[src/rtl/sink_counter_c_pkg.sv]
// Shared definitions for the sink counter: FSM states, read index codes
// and the position of the routing bit inside each FIFO word.
package sink_counter_c_pkg;

  typedef enum logic {
    S_COUNT = 1'b0,
    S_RESP  = 1'b1
  } state_t;

  localparam logic [1:0] IDX_D0  = 2'd0;
  localparam logic [1:0] IDX_D1  = 2'd1;
  localparam logic [1:0] IDX_SUM = 2'd2;
  localparam logic [1:0] IDX_RSV = 2'd3;

  // D0 words must carry 0 here, D1 words must carry 1.
  localparam int ROUTE_BIT = 4;

endpackage

[src/rtl/sink_counter_c_sat_counter.sv]
// Saturating up-counter for one lane. A clear loads the current beat
// (0 or 1) so a word arriving in the clear cycle is not lost.
module sat_counter_c #(
  parameter int CW = 5
) (
  input  logic          clk,
  input  logic          reset,
  input  logic          inc,
  input  logic          clr,
  output logic [CW-1:0] count,
  output logic          sat_hit
);

  localparam logic [CW-1:0] MAX = '1;

  // Increment attempted while already at the ceiling; a clear overrides it.
  assign sat_hit = inc & ~clr & (count == MAX);

  // Lane count: clear-with-beat, saturating increment, otherwise hold.
  always_ff @(posedge clk or posedge reset) begin
    // NOTE: state registers use non-blocking assignments so every flop
    // samples the pre-edge values regardless of block evaluation order.
    if (reset)
      count <= '0;
    else if (clr)
      count <= CW'(inc);
    else if (inc && (count != MAX))
      count <= count + 1'b1;
  end

endmodule

[src/rtl/sink_counter_c.sv]
// Output stage behind the transaction layer: pops FIFO D0/D1, counts the
// words actually delivered per lane, checks each word's routing bit and
// answers registered count reads while the layer FSM is idle.
module sink_counter_c
  import sink_counter_c_pkg::*;
#(
  parameter int DW = 6,
  parameter int CW = 5
) (
  input  logic          clk,
  input  logic          reset,
  input  logic          drain_en,
  input  logic          d0_empty,
  input  logic          d1_empty,
  input  logic [DW-1:0] d0_data,
  input  logic          d0_valid,
  input  logic [DW-1:0] d1_data,
  input  logic          d1_valid,
  input  logic          idle_in,
  input  logic          clr,
  input  logic          req,
  input  logic [1:0]    idx,
  output logic          pop_d0,
  output logic          pop_d1,
  output logic [CW:0]   resp_data,
  output logic          resp_valid,
  output logic          ovf,
  output logic          route_err
);

  logic [CW-1:0] cnt_d0;
  logic [CW-1:0] cnt_d1;
  logic          sat_d0;
  logic          sat_d1;
  logic [CW:0]   sum;
  logic [CW:0]   sel_value;
  logic [CW:0]   resp_q;
  logic          route_hit;
  logic          accept;
  state_t        state_q;
  state_t        state_d;

  // Only the routing bit of each word matters here; the payload is folded
  // into a deliberately unused net.
  logic unused_data;
  assign unused_data = ^{d0_data, d1_data};

  // Pops go straight out; reset forces them low without waiting for a clock.
  assign pop_d0 = drain_en & ~d0_empty & ~reset;
  assign pop_d1 = drain_en & ~d1_empty & ~reset;

  sat_counter_c #(.CW(CW)) u_cnt_d0 (
    .clk     (clk),
    .reset   (reset),
    .inc     (d0_valid),
    .clr     (clr),
    .count   (cnt_d0),
    .sat_hit (sat_d0)
  );

  sat_counter_c #(.CW(CW)) u_cnt_d1 (
    .clk     (clk),
    .reset   (reset),
    .inc     (d1_valid),
    .clr     (clr),
    .count   (cnt_d1),
    .sat_hit (sat_d1)
  );

  // Widened before adding, so the sum can never wrap.
  assign sum = {1'b0, cnt_d0} + {1'b0, cnt_d1};

  assign route_hit = (d0_valid &  d0_data[ROUTE_BIT])
                   | (d1_valid & ~d1_data[ROUTE_BIT]);

  assign accept = req & idle_in;

  // Sticky flags; a clear still lets this cycle's route check land.
  always_ff @(posedge clk or posedge reset) begin
    if (reset) begin
      ovf       <= 1'b0;
      route_err <= 1'b0;
    end else if (clr) begin
      ovf       <= 1'b0;
      route_err <= route_hit;
    end else begin
      ovf       <= ovf | sat_d0 | sat_d1;
      route_err <= route_err | route_hit;
    end
  end

  // Read mux over the pre-edge counter values, so a read coincident with a
  // clear returns the value before clearing.
  always_comb begin
    // NOTE: every combinational output gets a default first so no path
    // leaves it unassigned and no latch is inferred.
    sel_value = '0;
    unique case (idx)
      IDX_D0:  sel_value = {1'b0, cnt_d0};
      IDX_D1:  sel_value = {1'b0, cnt_d1};
      IDX_SUM: sel_value = sum;
      IDX_RSV: sel_value = '0;
      default: sel_value = '0;
    endcase
  end

  // FSM state and the captured response value.
  always_ff @(posedge clk or posedge reset) begin
    if (reset) begin
      state_q <= S_COUNT;
      resp_q  <= '0;
    end else begin
      state_q <= state_d;
      if (accept)
        resp_q <= sel_value;
    end
  end

  // Next state and outputs: a read is served the cycle after it is accepted,
  // and a new accepted read can follow immediately.
  always_comb begin
    state_d    = S_COUNT;
    resp_valid = 1'b0;
    resp_data  = '0;
    unique case (state_q)
      S_COUNT: begin
        if (accept)
          state_d = S_RESP;
      end
      S_RESP: begin
        resp_valid = 1'b1;
        resp_data  = resp_q;
        if (accept)
          state_d = S_RESP;
      end
      default: state_d = S_COUNT;
    endcase
  end

endmodule
[config.mk]
export PLATFORM = ihp-sg13g2
export DESIGN_NAME = sink_counter_c
export DESIGN_NICKNAME = d
export VERILOG_FILES = /design/src/rtl/sink_counter_c_pkg.sv /design/src/rtl/sink_counter_c_sat_counter.sv /design/src/rtl/sink_counter_c.sv
export SDC_FILE = /design/constraint.sdc
export NUM_CORES = 1
export LEC_CHECK = 0
export BUFFER_PORTS_ARGS = -buffer_cell sg13g2_buf_2
export CELL_PAD_IN_SITES_DETAIL_PLACEMENT = 0
export CELL_PAD_IN_SITES_GLOBAL_PLACEMENT = 1
export CORE_UTILIZATION = 40
export CTS_CLUSTER_SIZE = 6
export DETAILED_ROUTE_END_ITERATION = 10
export PLACE_DENSITY_LB_ADDON = 0.1
export REMOVE_ABC_BUFFERS = 1
export SYNTH_ARGS = -nofsm -noshare
export SYNTH_HDL_FRONTEND = slang
export SYNTH_HIERARCHICAL = 1
export SYNTH_SLANG_ARGS = --single-unit
export TNS_END_PERCENT = 20
[constraint.sdc]
create_clock -name clk -period 1.31 [get_ports clk]
set_input_delay 0.262 -clock clk [delete_from_list [all_inputs] [get_ports clk]]
set_output_delay 0.262 -clock clk [all_outputs]
set_load 0.05 [all_outputs]
==> results of run 1 <==
[per-layer routing]
layer / GRT usage [%] / up-vias / wire [um]
Metal1: - / 563 / -
Metal2: 13.9 / 452 / 2140
Metal3: 7.98 / 14 / 1700
Metal4: 0 / 0 / 69
Metal5: 0 / - / 0
[worst max-delay path by stage]
stage | start | endpoint | slack (ns) | depth (start not counted)
floorplan | reset | pop_d0 | 0.19 | 3
global placement | u_cnt_d1/count[1] | resp_q[5] | 0.22 | 6
detailed placement | u_cnt_d0/count[0] | resp_q[4] | 0.20 | 6
CTS | u_cnt_d0/count[0] | resp_q[4] | 0.19 | 6
global route | u_cnt_d1/count[1] | resp_q[5] | 0.09 | 6
finish | u_cnt_d0/count[0] | resp_q[3] | 0.20 | 6
[sequential cells by signal, summed over array words and instances, names as in the netlist]
register,cells
u_cnt_d0/count,5
ovf,1
u_cnt_d1/count,5
route_err,1
state_q,1
resp_q,6
[layout make-up]
class,instances,area (um^2)
Inverter,11,59.9
Sequential cell,19,931
Clock buffer,5,72.6
Timing Repair Buffer,33,283
Multi-Input combinational cell,105,1060
Fill cell,295,2420
Clock inverter,1,5.44
[kinds of logic after synthesis]
family | count (synthesis)
xor+xnor | 7
simple gates | 66
buf+inv | 12
mux | 5
compound gates | 27
flops | 19
[metrics by stage]
step	cell area (um^2)	power [mW]
after floorplan	2050	0.924
after global placement	2330	0.975
after detailed placement	2330	0.980
after CTS	2410	1.25
after global routing	2410	1.29
final	2410	1.24
[layout by cell type (no fill, tap or decap), types with 3 or more instances in the layout]
master	count
nor2b_1	3
a22oi_1	4
o21ai_1	13
mux2_1	5
buf_1	9
nor3_1	10
inv_1	12
a21oi_1	7
buf_2	24
and3_1	3
buf_4	5
dfrbpq_1	19
nand2b_1	3
and2_1	10
nand2_1	15
xnor2_1	4
xor2_1	3
nor2_1	9
nand4_1	4
[report_power, final]
part	switching [mW]	internal, mW	total [mW]
sequential	0.0171	0.817	0.834
clock	0.126	0.142	0.269
combinational	0.0810	0.0558	0.137
total	0.224	1.02	1.24
==> impl_metrics.toml, run 1 <==
[setup_path]
endpoint_kind = "flop"
worstPathArrival_ns = 1.17
rr_worst_depth = 6
cp_slowest_cell = "dfrbpq_1"
critPathMaxStageDelay_ns = 0.25
critPathBufInv = 0
reg2reg_to = "resp_q[3]"
crit_fanout = 8
path_cells = "a21o_1 > a221oi_1 > nor2_1 > mux2_1 > xor2_1 > o21ai_1"
cp_top_family = "compound AO/OA/AOI/OAI gates"
crit_type = "reg2reg"
required_ns = 1.37
start_kind = "flop"
rr_startpoint = "u_cnt_d0/count[0]"
ff2ff_setup_slack_ns = 0.20

[synthesis]
yosysTopAreaCell = "dfrbpq_1"
yosys_warnings = 5
synthDominantCellAreaShare_pct = 45.2
synth_comb_area_leader = "simple AND/OR/NAND/NOR gates"
synthSimpleGateAreaFrac_pct = 29.3
synthMuxAreaShare_pct = 4.41
synthXorXnorAreaFrac_pct = 4.94
ys_ff_latch = 19
syn-cell-area_um2 = 2060
synth_cell_types = 24
yosysMostFrequentCell = "dfrbpq_1"
synth_compound_area_share_pct = 12.9
ys.flop_type = "dfrbpq_1"
synth_common_cells = "19 x dfrbpq_1, 15 x nand2_1, 13 x o21ai_1, 11 x inv_1"
syn_avg_cell_area_um2 = 15.1
synth_top_cells_by_area = "dfrbpq_1 45%, o21ai_1 5.7%, nand2_1 5.3%"
postSynthCellCount = 136
seq_area_frac_synth_pct = 45.2

[die]
die-area_um2 = 11400
pin_count = 35
num_rows = 18
fp.coreArea_um2 = 4830
initial_core_util_pct = 42.6
die_y_um = 107
taps = 0
die_w_um = 107

[sta]
fmax_ghz = 0.903
hold_slack_ns = 0.216
worst_slack_ns = 0.202
slew_headroom_pct = 91.6
tns_ns = 0
fin_crit_ns = 1.11
tightest_slew_ns = 0.210
setup_violations = 0
drv_fanout = 0
finClkSkew_ns = 0.00339
timing.final.crit_share_pct = 84.6
finalHoldViolations = 0
report.final.slew_viol_count = 0
rsz0062_at_grt = "no"

[cts]
clk_latency_ns = 0.19
path_clk_slew_ns = 0.04
htree_levels = 2
max-clock-path-buffers = 2
cts_resized = 0
clock_sinks = 19
root_buffer = "buf_4"
ctsHoldBuffers = 0
cts_tree = "done"
numCtsBuffers = 5
post-cts-setup-buffers = 0

[detailed_routing]
wirelength_um = 3910
routedWlPerCell_um = 22.4
drtIter0Drc = 67
antenna_left = 0
drc = 0
firstDrtPassIters = 4
num_vias = 1029
vias_per_cell = 5.91

[placed_design]
dp_slack_ns = 0.201
hpwl_um = 3200
gp_congestion = 0.479
dp_cells = 168
port_buffers = 24

[pwr]
p_per_area_nw_per_um2 = 514
vdd_drop_max_mv = 2.33
cellLeakagePower_nw = 161

[grt]
grt_max_degree = 9
grt_pass1_wl_um = 6430
gr-total-overflow = 0
track_usage_pct = 5.29
grt_pass1_vias = 1064
antenna_found_initial = 0

[worst_hold_path]
hp-start = "d1_data[4]"
hold_end = "route_err"
holdCritPathClass = "in2reg"
holdPathStages = 2

[finish]
area_growth_pct = 17.2
fin_util_pct = 49.9
drive_gt1_share_pct = 17.8
final_cell_count_no_fill = 174
antenna_cells = 0
nNetsFinal = 199

[flow_run]
max_cap_violations = 0

[run_status]
outcome = "complete, no violations"
No activity file was read; power rests on OpenSTA's default activity.
==> run 2, diff against run 1 <==
ABC_AREA = 1   (was default)
CORE_UTILIZATION = 36   (was 40)
clock period = 0.9 ns   (was 1.31 ns; I/O delays follow)
==> impl_metrics.toml, run 2 <==
[synthesis]
ys.flop_type = "dfrbpq_1"
syn_avg_cell_area_um2 = 13.3
synth_top_cells_by_area = "dfrbpq_1 43%, nand2_1 11%, nand2_2 7.0%"
postSynthCellCount = 163
synth_common_cells = "32 x nand2_1, 24 x inv_1, 19 x dfrbpq_1, 14 x nand2_2, 12 x o21ai_1"
synth_comb_area_leader = "simple AND/OR/NAND/NOR gates"
synthMuxAreaShare_pct = 0
synth_cell_types = 20
synthDominantCellAreaShare_pct = 42.8
syn-cell-area_um2 = 2170
yosysTopAreaCell = "dfrbpq_1"
seq_area_frac_synth_pct = 42.8
synthXorXnorAreaFrac_pct = 3.34
synthSimpleGateAreaFrac_pct = 33.1
yosys_warnings = 5
yosysMostFrequentCell = "nand2_1"
ys_ff_latch = 19
synth_compound_area_share_pct = 12.9

[cts]
path_clk_slew_ns = 0.04
clk_latency_ns = 0.19
max-clock-path-buffers = 2
htree_levels = 2
root_buffer = "buf_4"
clock_sinks = 19
cts_tree = "done"
numCtsBuffers = 5

[worst_hold_path]
hold_end = "u_cnt_d0/count[4]"
hp-start = "clr"
holdCritPathClass = "in2reg"
holdPathStages = 2

[finish]
nNetsFinal = 247
multi_input_area_um2 = 1080
largestRegisters = "resp_q x6, u_cnt_d0/count x5, u_cnt_d1/count x5"
fillers = 383
final_cell_mix = "30 x nand2_1, 29 x buf_2, 25 x inv_1, 23 x buf_1, 16 x nand2_2"
area_growth_pct = 24.8
final_common_cell = "nand2_1"
design_area_um2 = 2710
largest_reg_flops = 6
antenna_cells = 0
drive_gt1_share_pct = 30.2
regMostFlops = "resp_q"
seq_area_um2 = 940

[setup_path]
cp_top_family = "simple AND/OR/NAND/NOR gates"
critPathBufInv = 0
critPathMaxStageDelay_ns = 0.22
crit_type = "reg2reg"
start_kind = "flop"
crit_top_cell = "nand2_2"
ff2ff_setup_slack_ns = -0.04
endpoint_kind = "flop"
cp_slowest_cell = "dfrbpq_1"
path_cells = "xor2_1 > nand2_2 > nand2_2 > nand2_2 > nand2_2 > nand2_2 > nand2_2 > nand2_2 > o21ai_1"
reg2reg_to = "resp_q[5]"
rr_startpoint = "u_cnt_d1/count[2]"
required_ns = 0.96
rr_worst_depth = 9
worstPathArrival_ns = 1.00
crit_fanout = 3

[detailed_routing]
drc = 0
vias_per_cell = 5.33
drtIter0Drc = 55
wirelength_um = 4310
firstDrtPassIters = 4
antenna_left = 0
num_vias = 1183
routedWlPerCell_um = 19.4

[pwr]
cellLeakagePower_nw = 203
internal_power_mw = 1.54
clkPwrFrac_pct = 20.7
vdd_drop_max_mv = 5.37
pwr-share-seq_pct = 64.7
p_per_area_nw_per_um2 = 710
p_switching_uw = 387
power_switching_share_pct = 20.1
p_comb_share_pct = 14.6
power.total_mw = 1.93

[die]
die-area_um2 = 12700
taps = 0
num_rows = 20
die_w_um = 113
pin_count = 35
die_y_um = 113
initial_core_util_pct = 37.2
fp.coreArea_um2 = 5840

[sta]
fmax_ghz = 1.07
timing.final.crit_share_pct = 104
slew_headroom_pct = 92.7
drv_fanout = 0
rsz0062_at_grt = "yes"
finClkSkew_ns = 0.00345
hold_slack_ns = 0.171
tightest_slew_ns = 0.183
finalHoldViolations = 0
fin_crit_ns = 0.936
setup_violations = 3
report.final.slew_viol_count = 0
tns_ns = -0.0796
worst_slack_ns = -0.0359

[grt]
track_usage_pct = 4.96
grt_pass1_vias = 1228
grt_pass1_wl_um = 6950
gr-total-overflow = 0
antenna_found_initial = 0
grt_max_degree = 9

[flow_run]
max_cap_violations = 0

[placed_design]
port_buffers = 24
gp_congestion = 0.537
hpwl_um = 3450
dpl_cell_area_um2 = 2590

[run_status]
outcome = "finished, violations left"
violations = "setup timing"
run 2: changes by cell type in the layout (fill, tap and decap cells not counted), moves of 7 or more:
cell,delta
and2_1,-10
buf_1,+14
inv_1,+13
nand2_1,+15
nand2_2,+16
nand3_1,+7
run 2: layout make-up:
cell class,count,area share [%]
Clock buffer,5,2.68
Clock inverter,1,0.201
Inverter,27,5.75
Multi-Input combinational cell,116,39.8
Sequential cell,19,34.6
Timing Repair Buffer,54,16.9
run 2: cells by family (layout without fill, tap and decap cells):
group / count (synthesis) / in the layout
AND/OR/NAND/NOR: 83 / 83
XOR/XNOR: 5 / 5
AO/OA/AOI/OAI: 28 / 28
buffers and inverters: 28 / 87
flip-flops: 19 / 19
run 2: power by group through the flow:
| stage | combinational [mW] | clock [mW] | sequential (mW) |
|---|---|---|---|
| finish | 0.281 | 0.399 | 1.25 |
| global route | 0.316 | 0.447 | 1.25 |
| CTS | 0.281 | 0.410 | 1.24 |
| detailed placement | 0.278 | 0 | 1.25 |
| global placement | 0.272 | 0 | 1.25 |
| floorplan | 0.145 | 0 | 1.27 |
run 2: timing repair:
action,4_1_cts,5_1_grt
pin swaps,2,2
gates resized for setup,4,6
endpoints found under the hold margin,0,0
setup buffers,4,2
gates cloned,0,0
hold buffers,0,0
setup endpoints to repair,6,15
run 2: metal layers:
metal / part of all wire (%) / up-vias / wire length [um] / global-route usage [%]
Metal5: 0 / - / 0 / 0
Metal2: 53 / 513 / 2290 / 12.0
Metal3: 46 / 15 / 1960 / 8.29
Metal4: 1.3 / 0 / 54 / 0
Metal1: - / 655 / - / -
run 2: worst max path at each step:
stage	from	end	slack, ns	depth (start not counted)
finish	u_cnt_d1/count[2]	resp_q[5]	-0.04	9
global route	u_cnt_d0/count[2]	resp_q[5]	-0.09	9
CTS	u_cnt_d1/count[1]	resp_q[5]	-0.03	10
detailed placement	u_cnt_d1/count[1]	resp_q[5]	-0.06	10
global placement	u_cnt_d1/count[1]	resp_q[5]	-0.02	10
floorplan	u_cnt_d1/count[0]	resp_q[5]	-0.05	10
run 2: per-stage QoR:
step	utilization (%)	setup WS, ns	std cells
floorplan	-	-0.0482	162
global route	46.4	-0.0950	222
global placement	44.3	-0.0211	213
finish	46.4	-0.0359	222
CTS	46.3	-0.0324	223
detailed placement	44.3	-0.0565	213
